The PDK used here is IHP SG13G2 with a modified .lib file: the timing, capacitance and power values were changed, while the .lef, .gds and wire RC files are unchanged. All results below are for the modified .lib, and differ from what the original PDK gives.

--- config.mk ---
export PLATFORM = ihp-sg13g2
export DESIGN_NAME = sum_bcd_display
export DESIGN_NICKNAME = d
export VERILOG_FILES = /design/src/rtl/siecomp_disp_pkg.sv /design/src/rtl/bcd_to_7seg.sv /design/src/rtl/sum_bcd_display.sv
export SDC_FILE = /design/constraint.sdc
export NUM_CORES = 1
export LEC_CHECK = 0
export BUFFER_PORTS_ARGS = -buffer_cell sg13g2_buf_1
export CAP_MARGIN = 20
export CORE_MARGIN = 20
export CORE_UTILIZATION = 47
export CTS_BUF_LIST = sg13g2_buf_2
export CTS_CLUSTER_SIZE = 8
export DETAILED_ROUTE_END_ITERATION = 8
export HOLD_SLACK_MARGIN = 0.08
export LIB_FILES = /design/modified/sg13g2_stdcell_typ_1p20V_25C.lib
export PLACE_DENSITY = 0.7
export RECOVER_POWER = 25
export SYNTH_ARGS = -nofsm -noshare
export SYNTH_HDL_FRONTEND = slang
export SYNTH_SLANG_ARGS = --single-unit
--- constraint.sdc ---
create_clock -name clk -period 7.2 [get_ports clk]
set_clock_uncertainty 0.2 [all_clocks]
set_input_delay 1.44 -clock clk [delete_from_list [all_inputs] [get_ports clk]]
set_output_delay 1.44 -clock clk [all_outputs]
set_load 0.05 [all_outputs]
--- src/rtl/siecomp_disp_pkg.sv ---
// Shared definitions for the sum BCD display: FSM encoding, conversion width
// and active-low 7-segment codes in {g,f,e,d,c,b,a} order.
package siecomp_disp_pkg;

  typedef enum logic [1:0] {
    IDLE = 2'd0,
    CONV = 2'd1,
    DONE = 2'd2
  } state_e;

  localparam int NUM_BITS = 6;

  localparam logic [3:0] BCD_BLANK = 4'hF;

  localparam logic [6:0] SEG_BLANK = 7'b1111111;
  localparam logic [6:0] SEG_0     = 7'b1000000;
  localparam logic [6:0] SEG_1     = 7'b1111001;
  localparam logic [6:0] SEG_2     = 7'b0100100;
  localparam logic [6:0] SEG_3     = 7'b0110000;
  localparam logic [6:0] SEG_4     = 7'b0011001;
  localparam logic [6:0] SEG_5     = 7'b0010010;
  localparam logic [6:0] SEG_6     = 7'b0000010;
  localparam logic [6:0] SEG_7     = 7'b1111000;
  localparam logic [6:0] SEG_8     = 7'b0000000;
  localparam logic [6:0] SEG_9     = 7'b0010000;

endpackage

--- src/rtl/bcd_to_7seg.sv ---
// Combinational BCD digit to active-low 7-segment decoder; codes above 9 blank
// the digit.
module bcd_to_7seg
  import siecomp_disp_pkg::*;
(
  input  logic [3:0] bcd_i,
  output logic [6:0] seg_o
);

  // Digit lookup with blank for non-decimal codes
  always_comb begin
    seg_o = SEG_BLANK;
    case (bcd_i)
      4'd0:    seg_o = SEG_0;
      4'd1:    seg_o = SEG_1;
      4'd2:    seg_o = SEG_2;
      4'd3:    seg_o = SEG_3;
      4'd4:    seg_o = SEG_4;
      4'd5:    seg_o = SEG_5;
      4'd6:    seg_o = SEG_6;
      4'd7:    seg_o = SEG_7;
      4'd8:    seg_o = SEG_8;
      4'd9:    seg_o = SEG_9;
      default: seg_o = SEG_BLANK;
    endcase
  end

endmodule

--- src/rtl/sum_bcd_display.sv ---
// Captures {cout,s}, converts it to two BCD digits by double-dabble and drives a
// 2-digit multiplexed 7-segment display. Option: BLANK_LEADING_ZERO_EN.
module sum_bcd_display
  import siecomp_disp_pkg::*;
#(
  parameter int REFRESH_DIV = 50000,
  parameter int CNT_W       = 16
) (
  input  logic             clk,
  input  logic             rst_n,
  input  logic [4:0]       s,
  input  logic             cout,
  input  logic             start,
  output logic             busy,
  output logic             done,
  output logic [3:0]       bcd_tens,
  output logic [3:0]       bcd_ones,
  output logic [1:0]       digit_sel,
  output logic [6:0]       seg
);

  state_e           state_q;
  logic [5:0]       val_q;
  logic [1:0]       tens_q;
  logic [3:0]       ones_q;
  logic [2:0]       bit_cnt_q;
  logic             busy_q;
  logic             done_q;
  logic [3:0]       bcd_tens_q;
  logic [3:0]       bcd_ones_q;
  logic [CNT_W-1:0] cnt_q;
  logic [1:0]       digit_sel_q;
  logic [6:0]       seg_q;

  logic [3:0]       ones_adj_s;
  logic [2:0]       tens_d;
  logic [3:0]       ones_d;
  logic [5:0]       val_d;
  logic             last_shift_s;
  logic [3:0]       bcd_tens_d;
  logic [3:0]       bcd_ones_d;

  // One double-dabble step. Scratch tens never exceeds 3 before the final
  // shift, so only two bits are kept; the third appears on the last shift.
  always_comb begin
    if (ones_q >= 4'd5) begin
      ones_adj_s = ones_q + 4'd3;
    end else begin
      ones_adj_s = ones_q;
    end
    {tens_d, ones_d, val_d} = {tens_q, ones_adj_s, val_q, 1'b0};
    last_shift_s = (state_q == CONV) && (bit_cnt_q == 3'(NUM_BITS - 1));
    if (last_shift_s) begin
      bcd_tens_d = {1'b0, tens_d};
      bcd_ones_d = ones_d;
    end else begin
      bcd_tens_d = bcd_tens_q;
      bcd_ones_d = bcd_ones_q;
    end
  end

  // Capture/convert FSM with registered status and result outputs
  always_ff @(posedge clk or negedge rst_n) begin
    if (!rst_n) begin
      state_q    <= IDLE;
      val_q      <= 6'd0;
      tens_q     <= 2'd0;
      ones_q     <= 4'd0;
      bit_cnt_q  <= 3'd0;
      busy_q     <= 1'b0;
      done_q     <= 1'b0;
      bcd_tens_q <= 4'd0;
      bcd_ones_q <= 4'd0;
    end else begin
      bcd_tens_q <= bcd_tens_d;
      bcd_ones_q <= bcd_ones_d;
      case (state_q)
        IDLE: begin
          done_q <= 1'b0;
          if (start) begin
            val_q     <= {cout, s};
            tens_q    <= 2'd0;
            ones_q    <= 4'd0;
            bit_cnt_q <= 3'd0;
            busy_q    <= 1'b1;
            state_q   <= CONV;
          end else begin
            busy_q    <= 1'b0;
          end
        end
        CONV: begin
          tens_q    <= tens_d[1:0];
          ones_q    <= ones_d;
          val_q     <= val_d;
          bit_cnt_q <= bit_cnt_q + 3'd1;
          if (last_shift_s) begin
            busy_q  <= 1'b0;
            done_q  <= 1'b1;
            state_q <= DONE;
          end else begin
            busy_q  <= 1'b1;
          end
        end
        DONE: begin
          done_q  <= 1'b0;
          busy_q  <= 1'b0;
          state_q <= IDLE;
        end
        default: begin
          done_q  <= 1'b0;
          busy_q  <= 1'b0;
          state_q <= IDLE;
        end
      endcase
    end
  end

  logic             cnt_wrap_s;
  logic [CNT_W-1:0] cnt_d;
  logic [1:0]       digit_sel_d;
  logic [3:0]       digit_s;
  logic [6:0]       seg_s;

  // Refresh timing and digit mux; uses next-state values so seg always
  // matches the registered digit_sel and bcd outputs
  always_comb begin
    cnt_wrap_s = (cnt_q == CNT_W'(REFRESH_DIV - 1));
    if (cnt_wrap_s) begin
      cnt_d       = {CNT_W{1'b0}};
      digit_sel_d = ~digit_sel_q;
    end else begin
      cnt_d       = cnt_q + CNT_W'(1);
      digit_sel_d = digit_sel_q;
    end
    if (digit_sel_d == 2'b01) begin
`ifdef BLANK_LEADING_ZERO_EN
      if (bcd_tens_d == 4'd0) begin
        digit_s = BCD_BLANK;
      end else begin
        digit_s = bcd_tens_d;
      end
`else
      digit_s = bcd_tens_d;
`endif
    end else begin
      digit_s = bcd_ones_d;
    end
  end

  bcd_to_7seg u_dec (
    .bcd_i (digit_s),
    .seg_o (seg_s)
  );

  // Display refresh registers
  always_ff @(posedge clk or negedge rst_n) begin
    if (!rst_n) begin
      cnt_q       <= {CNT_W{1'b0}};
      digit_sel_q <= 2'b10;
      seg_q       <= SEG_0;
    end else begin
      cnt_q       <= cnt_d;
      digit_sel_q <= digit_sel_d;
      seg_q       <= seg_s;
    end
  end

  assign busy      = busy_q;
  assign done      = done_q;
  assign bcd_tens  = bcd_tens_q;
  assign bcd_ones  = bcd_ones_q;
  assign digit_sel = digit_sel_q;
  assign seg       = seg_q;

endmodule
--- ihp-sg13g2_excerpts/config.mk ---
# Excerpt of ihp-sg13g2/config.mk
# A value set with ?= is a default, which the design's own settings replace.
export DONT_USE_CELLS += \
sg13g2_lgcp_1 \
sg13g2_sighold \
sg13g2_slgcp_1 \
sg13g2_dfrbp_2
export IO_PLACER_V ?= Metal2
export IO_PLACER_H ?= Metal3
export MIN_ROUTING_LAYER    ?= Metal2
export MAX_ROUTING_LAYER    ?= Metal5
--- ihp-sg13g2_excerpts/tech.lef ---
# Excerpt of ihp-sg13g2/lef/sg13g2_tech.lef
LAYER Metal1
  TYPE ROUTING ;
  DIRECTION HORIZONTAL ;
  PITCH 0.42 ;
  WIDTH 0.16 ;
END Metal1
LAYER Metal2
  TYPE ROUTING ;
  DIRECTION VERTICAL ;
  PITCH 0.48 ;
  WIDTH 0.20 ;
END Metal2
LAYER Metal3
  TYPE ROUTING ;
  DIRECTION HORIZONTAL ;
  PITCH 0.42 ;
  WIDTH 0.20 ;
END Metal3
LAYER Metal4
  TYPE ROUTING ;
  DIRECTION VERTICAL ;
  PITCH 0.48 ;
  WIDTH 0.20 ;
END Metal4
LAYER Metal5
  TYPE ROUTING ;
  DIRECTION HORIZONTAL ;
  PITCH 0.42 ;
  WIDTH 0.20 ;
END Metal5
# Excerpt of ihp-sg13g2/lef/sg13g2_stdcell.lef
SITE CoreSite
  CLASS CORE ;
  SIZE 0.48 BY 3.78 ;
END CoreSite
--- ihp-sg13g2_excerpts/setRC.tcl ---
# Excerpt of ihp-sg13g2/setRC.tcl
# Resistance in kohm and capacitance in pF, per um of wire. Final timing uses extracted values instead.
set_layer_rc -layer Metal2 -resistance 2.53519E-03 -capacitance 1.69121E-04
set_layer_rc -layer Metal3 -resistance 1.54329E-03 -capacitance 1.82832E-04
set_layer_rc -layer Metal4 -resistance 6.31424E-04 -capacitance 1.66454E-04
set_layer_rc -layer Metal5 -resistance 6.84051E-04 -capacitance 8.57431E-05
set_wire_rc -signal -resistance 2.07259E-03 -capacitance 1.73072E-04
set_wire_rc -clock -resistance 2.48603E-03 -capacitance 1.44812E-04
--- ihp-sg13g2_excerpts/modified/cells.lib ---
/* Modified .lib (not the original IHP SG13G2 values) */
/* An excerpt, not the whole library; the values are the modified ones that the flow read. It holds,
   for a selection of cell families, the type with the most instances after synthesis of run 1. It
   also covers part of the worst setup path after layout of run 1. Some of that path's arcs have
   their delay table, with only the index points near the path's slews and loads. Of an arc's
   conditions, only those that set its delay on the path are kept. The other tables are samples, cut
   to their first index points. Everything else is left out. */
/* /design/modified/sg13g2_stdcell_typ_1p20V_25C.lib (modified) */
library (sg13g2_stdcell_typ_1p20V_25C) {
  delay_model : table_lookup;
  capacitive_load_unit (1,pf);
  leakage_power_unit : "1pW";
  time_unit : "1ns";
  voltage_unit : "1V";
  nom_voltage : 1.2;
  power_lut_template (POWER_7x7ds1) {
    variable_1 : input_transition_time;
    variable_2 : total_output_net_capacitance;
  }
  lu_table_template (TIMING_DELAY_7x7ds1) {
    variable_1 : input_net_transition;
    variable_2 : total_output_net_capacitance;
  }
  power_lut_template (passive_POWER_7x1ds1) {
    variable_1 : input_transition_time;
  }
  cell (sg13g2_a21o_1) {
    area : 12.7008;
    pin (X) {
      direction : "output";
      function : "((A1*A2)+B1)";
      timing () {
        related_pin : "A2";
        timing_sense : positive_unate;
        timing_type : combinational;
        when : "!B1";
        cell_fall (TIMING_DELAY_7x7ds1) {
          index_1 ("0.0966, 0.174");
          index_2 ("0.001, 0.0234");
          values ( \
            "0.200342, 0.299352", \
            "0.233401, 0.334502" \
          );
        }
      }
    }
    pin (A1) {
      direction : "input";
      capacitance : 0.0017936;
      rise_capacitance : 0.00178859;
      fall_capacitance : 0.00179863;
    }
    pin (A2) {
      direction : "input";
      capacitance : 0.00185284;
      rise_capacitance : 0.00188192;
      fall_capacitance : 0.00182376;
    }
    pin (B1) {
      direction : "input";
      capacitance : 0.00173688;
      rise_capacitance : 0.00177933;
      fall_capacitance : 0.00169442;
    }
  }
  cell (sg13g2_a22oi_1) {
    area : 10.8486;
    cell_leakage_power : 186.079;
    pin (Y) {
      direction : "output";
      function : "!((A1*A2)+(B1*B2))";
      internal_power () {
        related_pin : "B2";
        rise_power (POWER_7x7ds1) {
          index_1 ("0.0186, 0.0966");
          index_2 ("0.001, 0.0234, 0.039");
          values ( \
            "0.00498604, 0.00545686, 0.00543413", \
            "0.0044758, 0.00502117, 0.00513758" \
          );
        }
      }
    }
    pin (A1) {
      direction : "input";
      capacitance : 0.00204838;
      rise_capacitance : 0.00203318;
      fall_capacitance : 0.00206359;
    }
    pin (A2) {
      direction : "input";
      capacitance : 0.00204316;
      rise_capacitance : 0.00207706;
      fall_capacitance : 0.00200926;
    }
    pin (B1) {
      direction : "input";
      capacitance : 0.00200499;
      rise_capacitance : 0.00209553;
      fall_capacitance : 0.00191446;
    }
    pin (B2) {
      direction : "input";
      capacitance : 0.00199016;
      rise_capacitance : 0.002032;
      fall_capacitance : 0.00194832;
    }
  }
  cell (sg13g2_and4_1) {
    area : 14.5152;
    cell_leakage_power : 227.863;
    pin (X) {
      direction : "output";
      function : "(A*B*C*D)";
      timing () {
        related_pin : "A";
        timing_sense : positive_unate;
        timing_type : combinational;
        cell_rise (TIMING_DELAY_7x7ds1) {
          index_1 ("0.0186, 0.0966, 0.174");
          index_2 ("0.001, 0.0234, 0.039");
          values ( \
            "0.220739, 0.381501, 0.469903", \
            "0.279088, 0.441181, 0.529426", \
            "0.326744, 0.490616, 0.579449" \
          );
        }
      }
    }
    pin (A) {
      direction : "input";
      capacitance : 0.00165884;
      rise_capacitance : 0.00164948;
      fall_capacitance : 0.0016682;
    }
    pin (B) {
      direction : "input";
      capacitance : 0.00174705;
      rise_capacitance : 0.00177118;
      fall_capacitance : 0.00172292;
    }
    pin (C) {
      direction : "input";
      capacitance : 0.00174383;
      rise_capacitance : 0.00177448;
      fall_capacitance : 0.00171319;
    }
    pin (D) {
      direction : "input";
      capacitance : 0.0017494;
      rise_capacitance : 0.00178666;
      fall_capacitance : 0.00171214;
    }
  }
  cell (sg13g2_buf_1) {
    area : 7.2576;
    cell_leakage_power : 100.388;
    pin (X) {
      direction : "output";
      function : "A";
      timing () {
        related_pin : "A";
        timing_sense : positive_unate;
        timing_type : combinational;
        cell_rise (TIMING_DELAY_7x7ds1) {
          index_1 ("0.0186, 0.0966, 0.174");
          index_2 ("0.001, 0.0234, 0.039");
          values ( \
            "0.100893, 0.234089, 0.322549", \
            "0.168438, 0.302933, 0.391536", \
            "0.21069, 0.346681, 0.435116" \
          );
        }
      }
    }
    pin (A) {
      direction : "input";
      capacitance : 0.00187861;
      rise_capacitance : 0.00190297;
      fall_capacitance : 0.00185426;
    }
  }
  cell (sg13g2_dfrbpq_1) {
    area : 48.9888;
    cell_leakage_power : 418.623;
    pin (Q) {
      direction : "output";
      function : "IQ";
      timing () {
        related_pin : "CLK";
        timing_sense : non_unate;
        timing_type : rising_edge;
        cell_rise (TIMING_DELAY_7x7ds1) {
          index_1 ("0.0966, 0.174");
          index_2 ("0.001, 0.0234");
          values ( \
            "0.327662, 0.438896", \
            "0.371043, 0.482073" \
          );
        }
      }
    }
    pin (CLK) {
      direction : "input";
      capacitance : 0.00224344;
      rise_capacitance : 0.00240517;
      fall_capacitance : 0.00205475;
      internal_power () {
        rise_power (passive_POWER_7x1ds1) {
          index_1 ("0.0186, 0.0966, 0.174");
          values ( \
            "0.0107154, 0.0103407, 0.0103663" \
          );
        }
      }
    }
    pin (D) {
      direction : "input";
      capacitance : 0.00114989;
      rise_capacitance : 0.00114172;
      fall_capacitance : 0.00115807;
    }
    pin (RESET_B) {
      direction : "input";
      capacitance : 0.00412019;
      rise_capacitance : 0.00412824;
      fall_capacitance : 0.00411349;
    }
    ff (IQ,IQN) {
      clear : "RESET_B'";
      clocked_on : "CLK";
      next_state : "D";
    }
  }
  cell (sg13g2_inv_1) {
    area : 5.4432;
    cell_leakage_power : 86.9444;
    pin (Y) {
      direction : "output";
      function : "!(A)";
      timing () {
        related_pin : "A";
        timing_sense : negative_unate;
        timing_type : combinational;
        cell_rise (TIMING_DELAY_7x7ds1) {
          index_1 ("0.0186, 0.0966, 0.174");
          index_2 ("0.001, 0.0234, 0.039");
          values ( \
            "0.0331092, 0.136684, 0.206301", \
            "0.0641318, 0.20508, 0.277471", \
            "0.0796295, 0.259258, 0.340092" \
          );
        }
      }
    }
    pin (A) {
      direction : "input";
      capacitance : 0.00252336;
      rise_capacitance : 0.0025689;
      fall_capacitance : 0.00247782;
    }
  }
  cell (sg13g2_mux2_1) {
    area : 18.144;
    cell_leakage_power : 209.388;
    pin (X) {
      direction : "output";
      function : "(!S*A0)+(S*A1)";
      timing () {
        related_pin : "S";
        timing_sense : negative_unate;
        timing_type : combinational;
        when : "(A0 * !A1)";
        cell_fall (TIMING_DELAY_7x7ds1) {
          index_1 ("0.0966, 0.174, 0.3294");
          index_2 ("0.001, 0.0234, 0.039");
          values ( \
            "0.304426, 0.421255, 0.485415", \
            "0.342081, 0.458701, 0.523125", \
            "0.396094, 0.512881, 0.577128" \
          );
        }
      }
    }
    pin (A0) {
      direction : "input";
      capacitance : 0.002002;
      rise_capacitance : 0.00203257;
      fall_capacitance : 0.00197142;
    }
    pin (A1) {
      direction : "input";
      capacitance : 0.00207692;
      rise_capacitance : 0.00210737;
      fall_capacitance : 0.00204647;
    }
    pin (S) {
      direction : "input";
      capacitance : 0.00363622;
      rise_capacitance : 0.00366954;
      fall_capacitance : 0.0036029;
    }
  }
  cell (sg13g2_nand2_1) {
    area : 7.2576;
    cell_leakage_power : 87.7452;
    pin (Y) {
      direction : "output";
      function : "!(A*B)";
    }
    pin (A) {
      direction : "input";
      capacitance : 0.00239532;
      rise_capacitance : 0.00242994;
      fall_capacitance : 0.0023607;
    }
    pin (B) {
      direction : "input";
      capacitance : 0.00247184;
      rise_capacitance : 0.0025697;
      fall_capacitance : 0.00237397;
    }
  }
  cell (sg13g2_nand2b_1) {
    area : 9.072;
    pin (Y) {
      direction : "output";
      function : "!(!A_N*B)";
      timing () {
        related_pin : "A_N";
        timing_sense : positive_unate;
        timing_type : combinational;
        cell_rise (TIMING_DELAY_7x7ds1) {
          index_1 ("0.174, 0.3294, 0.6408");
          index_2 ("0.001, 0.0234, 0.039");
          values ( \
            "0.203367, 0.330665, 0.414015", \
            "0.259976, 0.391552, 0.474734", \
            "0.336464, 0.47988, 0.562594" \
          );
        }
      }
    }
    pin (A_N) {
      direction : "input";
      capacitance : 0.00186101;
      rise_capacitance : 0.00188584;
      fall_capacitance : 0.00183618;
    }
    pin (B) {
      direction : "input";
      capacitance : 0.00251106;
      rise_capacitance : 0.00260928;
      fall_capacitance : 0.00241284;
    }
  }
  cell (sg13g2_nor2_1) {
    area : 7.2576;
    cell_leakage_power : 120.239;
    pin (Y) {
      direction : "output";
      function : "!(A+B)";
      timing () {
        related_pin : "A";
        timing_sense : negative_unate;
        timing_type : combinational;
        cell_rise (TIMING_DELAY_7x7ds1) {
          index_1 ("0.0186, 0.0966");
          index_2 ("0.001, 0.0234, 0.039");
          values ( \
            "0.0478206, 0.197125, 0.299473", \
            "0.0747961, 0.232606, 0.335298" \
          );
        }
      }
    }
    pin (A) {
      direction : "input";
      capacitance : 0.00301027;
      rise_capacitance : 0.00298206;
      fall_capacitance : 0.00303849;
    }
    pin (B) {
      direction : "input";
      capacitance : 0.00288987;
      rise_capacitance : 0.00296284;
      fall_capacitance : 0.00281689;
    }
  }
  cell (sg13g2_o21ai_1) {
    area : 9.072;
    cell_leakage_power : 145.636;
    pin (Y) {
      direction : "output";
      function : "!((A1+A2)*B1)";
      timing () {
        related_pin : "A1";
        timing_sense : negative_unate;
        timing_type : combinational;
        cell_rise (TIMING_DELAY_7x7ds1) {
          index_1 ("0.0186, 0.0966");
          index_2 ("0.001, 0.0234, 0.039");
          values ( \
            "0.0721888, 0.241517, 0.357463", \
            "0.102976, 0.276515, 0.392766" \
          );
        }
      }
      internal_power () {
        related_pin : "B1";
        rise_power (POWER_7x7ds1) {
          index_1 ("0.0186, 0.0966");
          index_2 ("0.001, 0.0234");
          values ( \
            "0.00224398, 0.00292447", \
            "0.00204077, 0.00261173" \
          );
        }
      }
    }
    pin (A1) {
      direction : "input";
      capacitance : 0.00229265;
      rise_capacitance : 0.00235564;
      fall_capacitance : 0.00222967;
    }
    pin (A2) {
      direction : "input";
      capacitance : 0.00227161;
      rise_capacitance : 0.00239873;
      fall_capacitance : 0.00214449;
    }
    pin (B1) {
      direction : "input";
      capacitance : 0.00218255;
      rise_capacitance : 0.00224374;
      fall_capacitance : 0.00212136;
    }
  }
  cell (sg13g2_or2_1) {
    area : 9.072;
    cell_leakage_power : 167.747;
    pin (X) {
      direction : "output";
      function : "(A+B)";
      timing () {
        related_pin : "B";
        timing_sense : positive_unate;
        timing_type : combinational;
        cell_fall (TIMING_DELAY_7x7ds1) {
          index_1 ("0.3294, 0.6408, 1.263");
          index_2 ("0.001, 0.0234, 0.039");
          values ( \
            "0.18066, 0.253646, 0.291746", \
            "0.228011, 0.308007, 0.347268", \
            "0.289684, 0.382853, 0.42322" \
          );
        }
      }
    }
    pin (A) {
      direction : "input";
      capacitance : 0.00187625;
      rise_capacitance : 0.00186907;
      fall_capacitance : 0.00188342;
    }
    pin (B) {
      direction : "input";
      capacitance : 0.00174581;
      rise_capacitance : 0.00178521;
      fall_capacitance : 0.00170641;
    }
  }
  cell (sg13g2_xnor2_1) {
    area : 14.5152;
    cell_leakage_power : 282.412;
    pin (Y) {
      direction : "output";
      function : "!(A^B)";
      timing () {
        related_pin : "A";
        timing_sense : non_unate;
        timing_type : combinational;
        cell_rise (TIMING_DELAY_7x7ds1) {
          index_1 ("0.0186, 0.0966");
          index_2 ("0.001, 0.0234, 0.039");
          values ( \
            "0.070171, 0.240475, 0.356488", \
            "0.1057, 0.281972, 0.398454" \
          );
        }
      }
    }
    pin (A) {
      direction : "input";
      capacitance : 0.00517205;
      rise_capacitance : 0.00520258;
      fall_capacitance : 0.00514151;
    }
    pin (B) {
      direction : "input";
      capacitance : 0.00468125;
      rise_capacitance : 0.00470084;
      fall_capacitance : 0.00466165;
    }
  }
}
Results with the modified .lib:
=== Yosys cells after proc, flatten, opt, wreduce, memory -nomap -nowiden ===
Memories as Yosys holds them, arrays and structs flattened. A register that Yosys moved wholly into a read port is not among the register bits.
Index checks and enable logic that the tools add are counted.

* Flip-flop bits (word level): 45
* Latch bits: 0
* Memory bits (writable): 0
* ROM bits: 112
* Input bits: 9
* Output and inout bits: 19
* Memories: 1

* Add/subtract/negate cells: 3
* $mul: 0
* Divide/modulo/power cells: 0
* Order comparisons: 1
* Equal/unequal tests: 6
* Shift-type cells: 0
* Muxes and demuxes: 22
* Bitwise logic cells: 1
* Reductions and logical operators: 6

{| class="wikitable"
|+ Memories
! name !! words !! bits a word !! read ports !! clocked after Yosys merged registers in !! write ports !! RTL line !! source
|-
| (name not given) || 16 || 7 || 1 || 1 || 0 || bcd_to_7seg.sv:13 || <nowiki>case (bcd_i)</nowiki>
|}

{| class="wikitable"
|+ Operators with widths
! operator !! number
|-
| two-way mux 4 bit || 5
|-
| adder 16 x 1 -> 16 bit (second input constant) || 1
|-
| == test 16 bit (second input constant) || 1
|-
| two-way mux 16 bit || 1
|-
| one-hot mux 6 bit (2 select lines) || 1
|-
| two-way mux 2 bit || 4
|-
| one-hot mux 2 bit (2 select lines) || 2
|-
| one-hot mux 4 bit (2 select lines) || 1
|-
| two-way mux 6 bit || 1
|-
| one-hot mux 3 bit (2 select lines) || 1
|-
| adder 4 x 2 -> 4 bit (second input constant) || 1
|-
| == test 2 x 1 -> 1 bit (second input constant) || 2
|-
| >= comparator 4 x 3 -> 1 bit (second input constant) || 1
|-
| two-way mux 1 bit || 4
|-
| != test 2 bit (second input constant) || 2
|-
| AND reduction 2 bit || 2
|-
| adder 3 x 1 -> 3 bit (second input constant) || 1
|-
| == test 3 bit (second input constant) || 1
|-
| two-way mux 3 bit || 1
|-
| logical NOT 2 bit || 1
|-
| inverter 2 bit || 1
|-
| one-hot mux 1 bit (2 select lines) || 1
|-
| nonzero test 2 bit || 1
|-
| logical AND 1 bit || 1
|-
| logical NOT 1 bit || 1
|}

=== Logic depth before layout (Yosys ltp) ===
Gate-level depths: netlist of run 1.

* Word-level depth: 4
* Depth in mapped cells: 12

=== By module ===
Synthesis of run 1 repeated with hierarchy kept, for this count alone.

* Cell total of the unflattened synthesis: 266
* Area, all modules: 4601.0 um^2

{| class="wikitable"
|+ By module, submodules not included
! module !! instances !! cells each !! area an instance (um^2) !! seq. area each (um^2)
|-
| sum_bcd_display || 1 || 241 || 4385.1 || 2547.4
|-
| bcd_to_7seg || 1 || 25 || 215.9 || 0.0
|}

=== Worst setup path after synthesis of run 1 ===
OpenSTA, ideal clock, no wires.

* Path type: register to register
* Start: register cnt_q[1]
* End: register seg_q[3], in the netlist seg[3]
* Setup time: 0.223 ns
* Arrival time: 2.733 ns
* Slack: 4.044 ns
* Stages on the path, launching flop included: 12
* Buffers on the path: 3
* Cell sequence: dfrbpq_1 -> and4_1 -> buf_2 -> and3_1 -> buf_8 -> nand3_1 -> and2_1 -> a221oi_1 -> buf_2 -> nand2b_1 -> a22oi_1 -> nand2b_1

* Word-level cells in the longest chain between the ends: 4

{| class="wikitable"
|+ RTL lines
! what !! RTL line !! source
|-
| start, declared || sum_bcd_display.sv:31 || <nowiki>logic [CNT_W-1:0] cnt_q;</nowiki>
|-
| start signal, assigned || sum_bcd_display.sv:158 || <nowiki>cnt_q <= {CNT_W{1'b0}};</nowiki>
|-
| start signal, assigned || sum_bcd_display.sv:162 || <nowiki>cnt_q <= cnt_d;</nowiki>
|-
| == test 16 bit || sum_bcd_display.sv:127 || <nowiki>cnt_wrap_s = (cnt_q == CNT_W'(REFRESH_DIV - 1));</nowiki>
|-
| two-way mux 2 bit || sum_bcd_display.sv:128 || <nowiki>if (cnt_wrap_s) begin</nowiki>
|-
| == test 2 x 1 -> 1 bit || sum_bcd_display.sv:135 || <nowiki>if (digit_sel_d == 2'b01) begin</nowiki>
|-
| two-way mux 4 bit || sum_bcd_display.sv:135 ||
|-
| end, declared || sum_bcd_display.sv:33 || <nowiki>logic [6:0] seg_q;</nowiki>
|}

No other way between the ends.
A chain may end at the register's enable or synchronous reset.

=== Worst setup path after layout of run 1 ===
* Start: register bit_cnt_q[0]
* End: register seg_q[3], in the netlist seg[3]

* Word-level cells in the longest chain between the ends: 4
* Elaborated cells on any way between the ends: 5

{| class="wikitable"
|+ RTL lines
! what !! RTL line !! source
|-
| start, declared || sum_bcd_display.sv:26 || <nowiki>logic [2:0] bit_cnt_q;</nowiki>
|-
| start signal, assigned || sum_bcd_display.sv:95 || <nowiki>bit_cnt_q <= bit_cnt_q + 3'd1;</nowiki>
|-
| == test 3 bit || sum_bcd_display.sv:52 || <nowiki>last_shift_s = (state_q == CONV) && (bit_cnt_q == 3'(NUM_BITS - 1));</nowiki>
|-
| logical AND 1 bit || sum_bcd_display.sv:52 ||
|-
| two-way mux 4 bit || sum_bcd_display.sv:53 || <nowiki>if (last_shift_s) begin</nowiki>
|-
| named net bcd_tens_d[0] || sum_bcd_display.sv:40 || <nowiki>logic [3:0] bcd_tens_d;</nowiki>
|-
| two-way mux 4 bit || sum_bcd_display.sv:135 ||
|}

The timed path passes the listed nets, and every way through them passes these cells.

=== Use of the excerpt's cells after synthesis of run 1 ===
{| class="wikitable"
|+ Cells by type
! cell !! number !! area of all instances (um^2)
|-
| dfrbpq_1 || 52 || 2547.4
|-
| inv_1 || 25 || 136.1
|-
| a22oi_1 || 22 || 238.7
|-
| nand2_1 || 21 || 152.4
|-
| o21ai_1 || 20 || 181.4
|-
| nor2_1 || 18 || 130.6
|-
| xnor2_1 || 10 || 145.2
|-
| nand2b_1 || 7 || 63.5
|-
| mux2_1 || 6 || 108.9
|-
| buf_1 || 6 || 43.5
|-
| or2_1 || 5 || 45.4
|-
| a21o_1 || 4 || 50.8
|-
| and4_1 || 3 || 43.5
|-
| other types (18) || 64 || 723.9
|-
| all cells || 263 || 4611.4
|}

=== Cell delays on the worst setup path of the routed design of run 1 ===
Loads are pin plus wire capacitance. Wire resistance can move a delay away from a plain table lookup.

* Path type: register to register
* Clock arrival at the launching flip-flop: 0.5679 ns

{| class="wikitable"
|+ Arc by arc
! cell !! arc !! edges !! wire delay to the input (ns) !! input transition (ns) !! fanout !! load (pF) !! cell delay (ns) !! output arrival (ns)
|-
| dfrbpq_1 || CLK->Q || rise->rise || 0.0000 || 0.1359 || 6 || 0.0221 || 0.4541 || 1.0220
|-
| nand3b_1 || B->Y || rise->fall || 0.0003 || 0.1635 || 7 || 0.0250 || 0.5018 || 1.5240
|-
| or2_1 || B->X || fall->fall || 0.0003 || 0.4420 || 6 || 0.0214 || 0.2664 || 1.7907
|-
| inv_1 || A->Y || fall->rise || 0.0002 || 0.0955 || 6 || 0.0346 || 0.2559 || 2.0468
|-
| mux2_1 || S->X || rise->fall || 0.0001 || 0.2405 || 3 || 0.0120 || 0.4223 || 2.4692
|-
| a21o_1 || A2->X || fall->fall || 0.0001 || 0.1081 || 1 || 0.0029 || 0.2136 || 2.6830
|-
| a221oi_1 || C1->Y || fall->rise || 0.0000 || 0.0421 || 6 || 0.0275 || 0.4063 || 3.0893
|-
| nand2b_1 || A_N->Y || rise->rise || 0.0003 || 0.6003 || 2 || 0.0094 || 0.3799 || 3.4696
|-
| a22oi_1 || A2->Y || rise->fall || 0.0001 || 0.1300 || 2 || 0.0052 || 0.1634 || 3.6330
|-
| nand2b_1 || A_N->Y || fall->fall || 0.0000 || 0.1769 || 1 || 0.0032 || 0.2382 || 3.8713
|}

* Arrival time: 3.8713 ns
* Required time: 7.3920 ns
* Slack: 3.5206 ns

Results with the modified .lib:
==> results of run 1 <==
cells by family after synthesis:
logic type                Yosys count  synth area share
and+or+nand+nor                    87             0.169
AOI/OAI and AO/OA                  62             0.138
DFF                                52             0.552
buffers and inverters              37            0.0567
xor gates and xnor gates           19            0.0598
muxes                               6            0.0236
stage by stage:
step	hold slack, ns	area, µm²	util
global route	0.342	4890	0.523
detailed placement	0.254	4780	0.512
CTS	0.319	4890	0.523
floorplan	0.221	4610	-
global placement	0.250	4780	0.512
finish	0.303	4890	0.523
cells in the final DEF (no fill, tap or decap), types with 10 or more instances in the layout:
cell	Yosys	final
a21oi_1	12	12
a22oi_1	22	22
buf_1	6	40
dfrbpq_1	52	52
inv_1	25	30
nand2_1	21	21
nor2_1	18	18
o21ai_1	20	20
xnor2_1	10	10
layer usage:
metal	up-vias	part of all wire	global-route usage
Metal2	845	0.54	0.132
Metal4	0	0.014	0
Metal1	1023	-	-
Metal3	22	0.44	0.0803
Metal5	-	0	0
sequential cells by signal, summed over array words and instances (netlist names), 3 cells and up:
| name | count |
|---|---|
| bcd_ones | 4 |
| bcd_tens | 4 |
| bit_cnt_q | 3 |
| cnt_q | 16 |
| ones_q | 4 |
| seg | 7 |
| val_q | 6 |
power breakdown:
group | switching [mW] | internal, mW | total (mW)
Clock | 0.0517 | 0.0478 | 0.0999
Combinational | 0.161 | 0.138 | 0.300
Sequential | 0.0280 | 0.475 | 0.504
how the worst max path moves through the flow:
stage,startpoint,end,slack (ns),depth (start not counted)
floorplan,cnt_q[1]$_DFF_PN0_,seg[3]$_DFF_PN0_,4.04,11
global placement,rst_n,seg[2]$_DFF_PN0_,3.24,5
detailed placement,rst_n,seg[3]$_DFF_PN0_,3.18,5
CTS,cnt_q[1]$_DFF_PN0_,seg[3]$_DFF_PN0_,3.59,8
global route,bit_cnt_q[0]$_DFFE_PN0P_,seg[3]$_DFF_PN0_,3.21,9
finish,bit_cnt_q[0]$_DFFE_PN0P_,seg[3]$_DFF_PN0_,3.52,9
cell type report:
cell class,count,area [µm²]
clock buffer,9,81.6
clock inverter,4,21.8
fill,527,4460
inverter,26,142
multi-input combinational,174,1800
sequential,52,2550
timing repair buffer,40,290
==> results by group, run 1 <==
Status
  • Status: finished, final reports clean

Drt
  • Wire per inst: 22.7 µm
  • Wl on Metal2: 3770 µm
  • WL Metal4: 94 µm
  • Iter 0 DRT Violations: 83
  • Vias: 1890
  • Drt drc: 0
  • Total wire length: 6920 µm
  • Drt first pass iters: 4
  • Vias per inst: 6.20
  • Antenna-violating nets left: 0
  • DR WL Metal3: 3050 µm

Die
  • Row count: 25
  • DIE AREA: 19300 µm²
  • Core ar.: 9340 µm²
  • Starting density of the core: 0.494
  • Die Ht: 139 µm
  • Ports: 28
  • DIE WIDTH: 139 µm
  • N_taps: 0

Worst setup path
  • R2r startpoint: bit_cnt_q[0]$_DFFE_PN0P_
  • WP buf/inv: 1
  • Arrival time worst endpoint: 3.87 ns
  • Crit. End Element: register
  • Critical path launch point type: register
  • Max FO, Critical Path: 7
  • Reg2reg end: seg[3]$_DFF_PN0_
  • Max incr delay on CP: 0.50 ns
  • Critical setup path kind: reg -> reg
  • Reg2Reg Depth: 9
  • CP max stage cell: nand3b_1
  • Worst endpoint required time: 7.39 ns
  • Reg2Reg Setup Slack: 3.52 ns
  • Crit path cell chain: nand3b_1 > or2_1 > inv_1 > mux2_1 > a21o_1 > a221oi_1 > nand2b_1 > a22oi_1 > nand2b_1
  • Largest delay share family, worst path: simple AND/OR/NAND/NOR gates
  • Worst path most repeated cell: nand2b_1

Place
  • # port buffers: 27
  • Placed Cells incl. Taps: 292
  • Post-place setup slack: 3.18 ns
  • DP HPWL: 5240 µm
  • Placer Congestion: 0.484

STA
  • Hold Vio Cnt, Final: 0
  • Final worst-path cycle share: 0.511
  • Post-Route Setup TNS: 0 ns
  • Worst slew margin: 0.761
  • Max-fanout violation count: 0
  • Worst setup margin: 3.52 ns
  • Final Setup Violations: 0
  • Post-layout min period: 3.68 ns
  • RSZ-0062 raised after global routing: no
  • Worst Max-Slew Pin Slew: 0.600 ns
  • FMAX: 272 MHz
  • Slew Limit Fails: 0

Logic synthesis
  • Post-synth top area share: 0.552
  • Sequential fraction of the synthesis area: 0.552
  • Net Count, Synth: 272
  • Synth top area cells: dfrbpq_1 (55%), a22oi_1 (5.2%), o21ai_1 (3.9%), nand2_1 (3.3%), xnor2_1 (3.1%)
  • Synth Cell Area: 4610 µm²
  • Post-synth top cells: dfrbpq_1 (52), inv_1 (25), a22oi_1 (22)
  • Synth Instances: 263
  • Mapped Avg Cell Area: 17.5 µm²
  • Post-synthesis cell type with the largest combined area: dfrbpq_1
  • Post-synthesis cell type count: 31
  • Yosys warning count: 1
  • #FFs+latches synth: 52
  • Most common cell in the synthesized netlist: dfrbpq_1
  • Ys flop type: dfrbpq_1

Min path
  • Worst hold path class: reg -> reg
  • Hold path cells: 1
  • Hold Path Origin: cnt_q[3]$_DFF_PN0_
  • Hold EP: cnt_q[3]$_DFF_PN0_

Global route
  • First-pass GRT wire length: 11200 µm
  • Largest net degree at the start of global routing: 9
  • Vias in the first global route: 1905
  • Initial antenna violation count: 0
  • Total track usage: 0.0516
  • GR Overflow Total: 0

Clock tree
  • Clock root cell: buf_2
  • Clock latency on the worst-skew pair: 0.57 ns
  • Clock slew at reported path FFs: 0.14 ns
  • Postcts setup bufs: 0
  • Max clock buf depth: 2
  • Clock sinks: 52
  • CTS HTree Levels: 3
  • CTS tree: done
  • # resized after CTS: 0
  • Hold_buf cts: 0
  • TritonCTS Buffers: 9

Cells and area
  • Area grow syn2layout: 5.94%
  • Antenna diodes: 0
  • Total Nets Final: 312
  • Final Instance Count excl. Fillers: 305
  • Share of cells above drive strength 1: 0.0426

Flow run
  • Max_cap viols: 0

Power
  • Static leakage: 477 nW
  • Pwr dens: 185 nW/µm²
  • Pwr Total: 0.903 mW
  • Worst IR drop on VDD: 1.47 mV
No activity file was read; power rests on OpenSTA's default activity.
==> run 2: changes to the inputs <==
--- a/config.mk
+++ b/config.mk
@@ -5,6 +5,7 @@
 export SDC_FILE = /design/constraint.sdc
 export NUM_CORES = 1
 export LEC_CHECK = 0
+export ABC_AREA = 1
 export BUFFER_PORTS_ARGS = -buffer_cell sg13g2_buf_1
 export CAP_MARGIN = 20
 export CORE_MARGIN = 20
@@ -14,7 +15,7 @@
 export DETAILED_ROUTE_END_ITERATION = 8
 export HOLD_SLACK_MARGIN = 0.08
 export LIB_FILES = /design/modified/sg13g2_stdcell_typ_1p20V_25C.lib
-export PLACE_DENSITY = 0.7
+export PLACE_DENSITY = 0.73
 export RECOVER_POWER = 25
 export SYNTH_ARGS = -nofsm -noshare
 export SYNTH_HDL_FRONTEND = slang
==> constraint.sdc (replaced) <==
create_clock -name clk -period 3.3 [get_ports clk]
set_clock_uncertainty 0.2 [all_clocks]
set_input_delay 0.66 -clock clk [delete_from_list [all_inputs] [get_ports clk]]
set_output_delay 0.66 -clock clk [all_outputs]
set_load 0.05 [all_outputs]
Results with the modified .lib:
==> run 2 against run 1 <==
Net effect:
- largest cell class unchanged
- non-clock buffer count is 4 higher
- routed wire length shrank 11%
- power grew 120%
- sequential power up 120%
- worst setup slack got worse by 3.0 ns
- clock-buffer cell count unchanged
- synthesized area down 8.5%
- design area decreased by 6.1%
- first-iteration DRC count down 19%
- flip-flop and latch count stayed put
- hold slack got worse by 0.15 ns
- maximum frequency rose by 32%
==> results by group, run 2 <==
Power
  • Static leakage: 426 nW
  • Sw power: 0.534 mW
  • Internal: 1.41 mW
  • Sw Share: 0.274
  • Worst IR drop on VDD: 5.29 mV
  • Reg power frac: 0.568
  • Pwr dens: 424 nW/µm²
  • Clk pwr share: 0.115
  • Combinational fraction of design power: 0.318
  • Pwr Total: 1.95 mW

Cells and area
  • Leading cell type in the layout, fill and taps excluded: dfrbpq_1
  • Biggest register: cnt_q
  • Final Instance Area: 4590 µm²
  • Total Nets Final: 303
  • Final Instance Count excl. Fillers: 296
  • Area grow syn2layout: 8.73%
  • Commonest non-fill, non-tap cells in the layout: dfrbpq_1 (52), inv_1 (45), buf_1 (43)
  • Max FFs per register: 16
  • Antenna diodes: 0
  • Share of cells above drive strength 1: 0.0946

Logic synthesis
  • Yosys warning count: 1
  • Post-synth top area share: 0.604
  • Post-synthesis cell type count: 27
  • Mapped Avg Cell Area: 17.4 µm²
  • Synth Instances: 243
  • Synth top area cells: dfrbpq_1 (60%), o21ai_1 (5.8%), inv_1 (5.2%), nand2_1 (4.6%), nor2_1 (3.4%)
  • #FFs+latches synth: 52
  • Post-synth top cells: dfrbpq_1 (52), inv_1 (40), nand2_1 (27), o21ai_1 (27), nor2_1 (20)
  • Net Count, Synth: 252
  • Sequential fraction of the synthesis area: 0.604
  • Synth Cell Area: 4220 µm²
  • Post-synthesis cell type with the largest combined area: dfrbpq_1
  • Most common cell in the synthesized netlist: dfrbpq_1
  • Ys flop type: dfrbpq_1

Drt
  • Vias per inst: 5.57
  • Vias: 1650
  • Total wire length: 6130 µm
  • DR WL Metal3: 2580 µm
  • Antenna-violating nets left: 0
  • Iter 0 DRT Violations: 67
  • Drt drc: 0
  • Max layer used: Metal4
  • Drt first pass iters: 4
  • WL Metal4: 107 µm
  • Wl on Metal2: 3450 µm
  • Wire per inst: 20.7 µm

Die
  • DIE WIDTH: 135 µm
  • N_taps: 0
  • Starting density of the core: 0.492
  • Core ar.: 8580 µm²
  • DIE AREA: 18200 µm²
  • Row count: 24
  • Ports: 28
  • Die Ht: 135 µm

STA
  • Post-layout min period: 2.78 ns
  • RSZ-0062 raised after global routing: no
  • Final worst-path cycle share: 0.843
  • Worst Max-Slew Pin Slew: 0.466 ns
  • Final Setup Violations: 0
  • WHS: 0.153 ns
  • FMAX: 360 MHz
  • Slew Limit Fails: 0
  • Max-fanout violation count: 0
  • Worst slew margin: 0.814
  • Hold Vio Cnt, Final: 0
  • Post-Route Setup TNS: 0 ns

Global route
  • Vias in the first global route: 1705
  • First-pass GRT wire length: 10200 µm
  • GR Overflow Total: 0
  • Largest net degree at the start of global routing: 9
  • Total track usage: 0.0514
  • Initial antenna violation count: 0

Min path
  • Worst hold path class: in -> reg

Worst setup path
  • Crit path cell chain: inv_1 > nor2b_1 > nand2_1 > nor2_2 > inv_2 > nor3_2 > xnor2_1 > nor2_2 > nor2_1 > a21oi_2 > o21ai_1 > xnor2_1 > o21ai_1
  • Crit. End Element: register
  • Worst endpoint required time: 3.47 ns
  • Arrival time worst endpoint: 2.95 ns
  • Critical setup path kind: reg -> reg
  • CP max stage cell: dfrbpq_1
  • Max FO, Critical Path: 8
  • Critical path launch point type: register
  • Max incr delay on CP: 0.40 ns

Clock tree
  • Postcts setup bufs: 0
  • TritonCTS Buffers: 9
  • Clock root cell: buf_2
  • Clock slew at reported path FFs: 0.16 ns
  • CTS HTree Levels: 3
  • Clock sinks: 52
  • CTS tree: done
  • Clock latency on the worst-skew pair: 0.59 ns
  • Max clock buf depth: 2

Place
  • # port buffers: 27
  • DP Area: 4500 µm²
  • Placer Congestion: 0.484
  • DP HPWL: 4730 µm
  • Placed Cells incl. Taps: 282

Status
  • Status: finished, final reports clean

Flow run
  • Max_cap viols: 0
run 2: cell types whose count changed after synthesis, moves of 7 or more:
cell | before | now
inv_1 | 25 | 40
a22oi_1 | 22 | 4
nand2b_1 | 7 | 0
nor3_1 | 4 | 12
nor2_2 | 0 | 10
o21ai_1 | 20 | 27
nand3_1 | 9 | 2
run 2: cell type report:
type                            count  area [µm²]
Clock inverter                      4        21.8
Inverter                           43         238
Multi-Input combinational cell    144        1370
Sequential cell                    52        2550
Clock buffer                        9        81.6
Timing Repair Buffer               44         328
Fill cell                         477        3990
run 2: path summary, 6_finish.rpt:
kind	to	startpoint	slack, ns	cells past startpoint
max	seg[3]$_DFF_PN0_	cnt_q[0]$_DFF_PN0_	0.52	13
max reg2reg	seg[3]$_DFF_PN0_	cnt_q[0]$_DFF_PN0_	0.52	13
min in group asynchronous	bcd_ones[3]$_DFF_PN0_	rst_n	0.32	1
max in group asynchronous	cnt_q[0]$_DFF_PN0_	rst_n	1.46	3
min	val_q[4]$_DFFE_PN0P_	s[4]	0.15	3
min reg2reg	cnt_q[3]$_DFF_PN0_	cnt_q[3]$_DFF_PN0_	0.30	1
run 2: power groups by stage:
stage / Combinational, mW / Clock, mW / Sequential (mW)
final: 0.618 / 0.223 / 1.10
after CTS: 0.628 / 0.230 / 1.11
after global placement: 0.614 / 0 / 1.13
after global routing: 0.690 / 0.252 / 1.12
after detailed placement: 0.622 / 0 / 1.13
after floorplan: 0.330 / 0 / 1.25
run 2: critical path, delay by kind of cell, from the launching register on:
| kind | cells | cell delay (ns) |
|---|---|---|
| and+or+nand+nor | 6 | 1.00 |
| xor gates and xnor gates | 2 | 0.44 |
| DFF | 1 | 0.40 |
| AOI/OAI and AO/OA | 3 | 0.37 |
| buffers and inverters | 2 | 0.17 |
run 2: routing by layer:
metal	vias to the layer above	global-route usage
Metal5	-	0
Metal4	0	0
Metal3	20	0.0778
Metal2	716	0.135
Metal1	914	-
run 2: kinds of logic after synthesis:
family	count (synthesis)	synth area share
AOI/OAI and AO/OA	42	0.0941
xor gates and xnor gates	13	0.0447
buffers and inverters	47	0.0662
DFF	52	0.604
and+or+nand+nor	88	0.187
muxes	1	0.00430
run 2: timing repair:
item                                    CTS  global route
hold buffers                              0             1
endpoints found under the setup margin    0             0
gates resized for setup                   0             0
endpoints found under the hold margin     0             1
run 2: stage by stage:
stage / util / worst slack, ns
3_5_place_dp: 0.524 / 0.704
3_3_place_gp: 0.524 / 0.725
6_report: 0.535 / 0.519
5_1_grt: 0.535 / 0.228
2_1_floorplan: - / 0.996
4_1_cts: 0.536 / 0.614
==> run 3: changes to the inputs <==
==> constraint.sdc (replaced) <==
create_clock -name clk -period 2.35 [get_ports clk]
set_clock_uncertainty 0.2 [all_clocks]
set_input_delay 0.47 -clock clk [delete_from_list [all_inputs] [get_ports clk]]
set_output_delay 0.47 -clock clk [all_outputs]
set_load 0.05 [all_outputs]
Results with the modified .lib:
==> run 3 against run 2 <==
Net effect:
- the run now ends with setup timing unresolved
- maximum frequency is 13% higher
- critical path depth is 3 lower
- utilization is 5.1 points higher
- non-clock buffer count is 28 higher
- hold slack better by 0.16 ns
- worst setup slack worse by 0.63 ns
- power is 42% higher
- register-to-register slack worse by 0.63 ns
- sequential share of layout area is 4.7 points lower
- critical path type unchanged
- critical endpoint is now cnt_q[15]$_DFF_PN0_
- largest cell class unchanged
- largest power group unchanged
==> results by group, run 3 (synthesis results as in run 2) <==
Clock tree
  • Clock root cell: buf_2
  • CTS HTree Levels: 3
  • CTS tree: done
  • Clock sinks: 52
  • Max clock buf depth: 2
  • Clock latency on the worst-skew pair: 0.58 ns
  • Clock slew at reported path FFs: 0.14 ns
  • TritonCTS Buffers: 9

Cells and area
  • Leading cell type in the layout, fill and taps excluded: buf_1
  • Biggest register: cnt_q
  • Area grow syn2layout: 19.2%
  • Register area: 2550 µm²
  • Multi-input gate area: 1460 µm²
  • Total Nets Final: 331
  • Antenna diodes: 0
  • Commonest non-fill, non-tap cells in the layout: buf_1 (56), dfrbpq_1 (48), inv_1 (38)
  • Max FFs per register: 16
  • FILL cells: 448
  • Share of cells above drive strength 1: 0.194

Power
  • Reg power frac: 0.560
  • Pwr Total: 2.77 mW
  • Worst IR drop on VDD: 4.26 mV
  • Internal: 2.02 mW
  • Sw Share: 0.271
  • Pwr dens: 551 nW/µm²
  • Combinational fraction of design power: 0.331
  • Sw power: 0.750 mW
  • Static leakage: 385 nW
  • Clk pwr share: 0.110

Drt
  • Vias per inst: 5.49
  • Drt first pass iters: 4
  • Total wire length: 6840 µm
  • Iter 0 DRT Violations: 72
  • Drt drc: 0
  • Vias: 1778
  • Antenna-violating nets left: 0
  • Wire per inst: 21.1 µm

STA
  • WHS: 0.312 ns
  • Post-layout min period: 2.46 ns
  • FMAX: 407 MHz
  • Max-fanout violation count: 0
  • Final Setup Violations: 7
  • Final worst-path cycle share: 1.05
  • Hold Vio Cnt, Final: 0
  • Worst Max-Slew Pin Slew: 0.471 ns
  • RSZ-0062 raised after global routing: yes
  • Worst setup margin: -0.109 ns
  • Slew Limit Fails: 0
  • Worst slew margin: 0.812

Status
  • Failing checks: setup timing
  • Status: finished, violations left

Place
  • DP HPWL: 5030 µm
  • # port buffers: 27
  • Placer Congestion: 0.483

Die
  • DIE AREA: 18200 µm²
  • Row count: 24
  • Ports: 28
  • DIE WIDTH: 135 µm
  • N_taps: 0
  • Starting density of the core: 0.492
  • Die Ht: 135 µm
  • Core ar.: 8580 µm²

Worst setup path
  • Critical path launch point type: register
  • Crit. End Element: register
  • Max FO, Critical Path: 3
  • Arrival time worst endpoint: 2.65 ns
  • Worst endpoint required time: 2.54 ns
  • Critical setup path kind: reg -> reg

Global route
  • Total track usage: 0.0546
  • Initial antenna violation count: 0
  • GR Overflow Total: 0
  • Metal2 Track Usage GR: 0.145
  • Largest net degree at the start of global routing: 9
  • Vias in the first global route: 1840
  • Gr busiest metal: Metal2
  • GRT Metal4 Usage: 0.00105
  • First-pass GRT wire length: 10800 µm
  • Metal3 Use GR: 0.0803

Min path
  • Worst hold path class: reg -> reg

Flow run
  • Max_cap viols: 0
## run 3: changes by cell type in the layout (fill, tap and decap cells not counted), moves of 4 or more
cell and delta:
nor3_1 -4, dfrbpq_1 -4, inv_1 -7, nor3_2 +4, dfrbpq_2 +4, inv_2 +4
dlygate4sd3_1 +6, buf_1 +13, buf_2 +6
## run 3: repair_timing
action,4_1_cts,5_1_grt
setup buffers,4,6
hold buffers,7,0
pin swaps,6,17
endpoints found under the setup margin,10,12
endpoints found under the hold margin,8,0
resized for setup,12,19
## run 3: final timing paths
path | from | to | slack, ns | depth (start not counted)
max | cnt_q[4]$_DFF_PN0_ | cnt_q[15]$_DFF_PN0_ | -0.11 | 10
max reg2reg | cnt_q[4]$_DFF_PN0_ | cnt_q[15]$_DFF_PN0_ | -0.11 | 10
max in group asynchronous | rst_n | cnt_q[2]$_DFF_PN0_ | 1.02 | 3
min reg2reg | cnt_q[0]$_DFF_PN0_ | cnt_q[0]$_DFF_PN0_ | 0.31 | 1
min | cnt_q[0]$_DFF_PN0_ | cnt_q[0]$_DFF_PN0_ | 0.31 | 1
min in group asynchronous | rst_n | bcd_ones[2]$_DFF_PN0_ | 0.42 | 2
## run 3: per-stage QoR
step | setup TNS [ns] | setup slack, ns | utilization | instance area, µm² | std cells
floorplan | 0 | 0.0462 | - | 4220 | 243
global placement | 0 | 0.0477 | 0.535 | 4590 | 294
detailed placement | -0.0986 | -0.0454 | 0.535 | 4590 | 294
CTS | 0 | 0.00622 | 0.569 | 4880 | 318
global route | -2.09 | -0.236 | 0.586 | 5030 | 324
finish | -0.306 | -0.109 | 0.586 | 5030 | 324
## run 3: power groups by stage
stage                     logic, mW  clock network [mW]  registers [mW]
after floorplan               0.464                   0            1.76
after global placement        0.865                   0            1.58
after detailed placement      0.871                   0            1.59
after CTS                     0.895               0.315            1.55
after global routing           1.02               0.341            1.57
final                         0.916               0.304            1.55
## run 3: layout make-up
type,instances,area share
timing repair buffer,72,0.128
sequential,52,0.508
clock inverter,4,0.00433
clock buffer,9,0.0162
inverter,43,0.0519
multi-input combinational,144,0.291
## run 3: worst max-delay path, cell delays in order, from the launching register on
cell and delay [ns]:
dfrbpq_2 0.42, buf_8 0.19, inv_4 0.04, nor4_2 0.14, nand2_2 0.18, nor4_2 0.22, nand2_2 0.20, nor3_2 0.16
nand3_1 0.25, nor3_1 0.19, nor3_2 0.09
## run 3: layer usage
metal,vias up,wire (µm)
Metal5,-,0
Metal4,0,155
Metal3,30,2780
Metal2,775,3910
Metal1,973,-
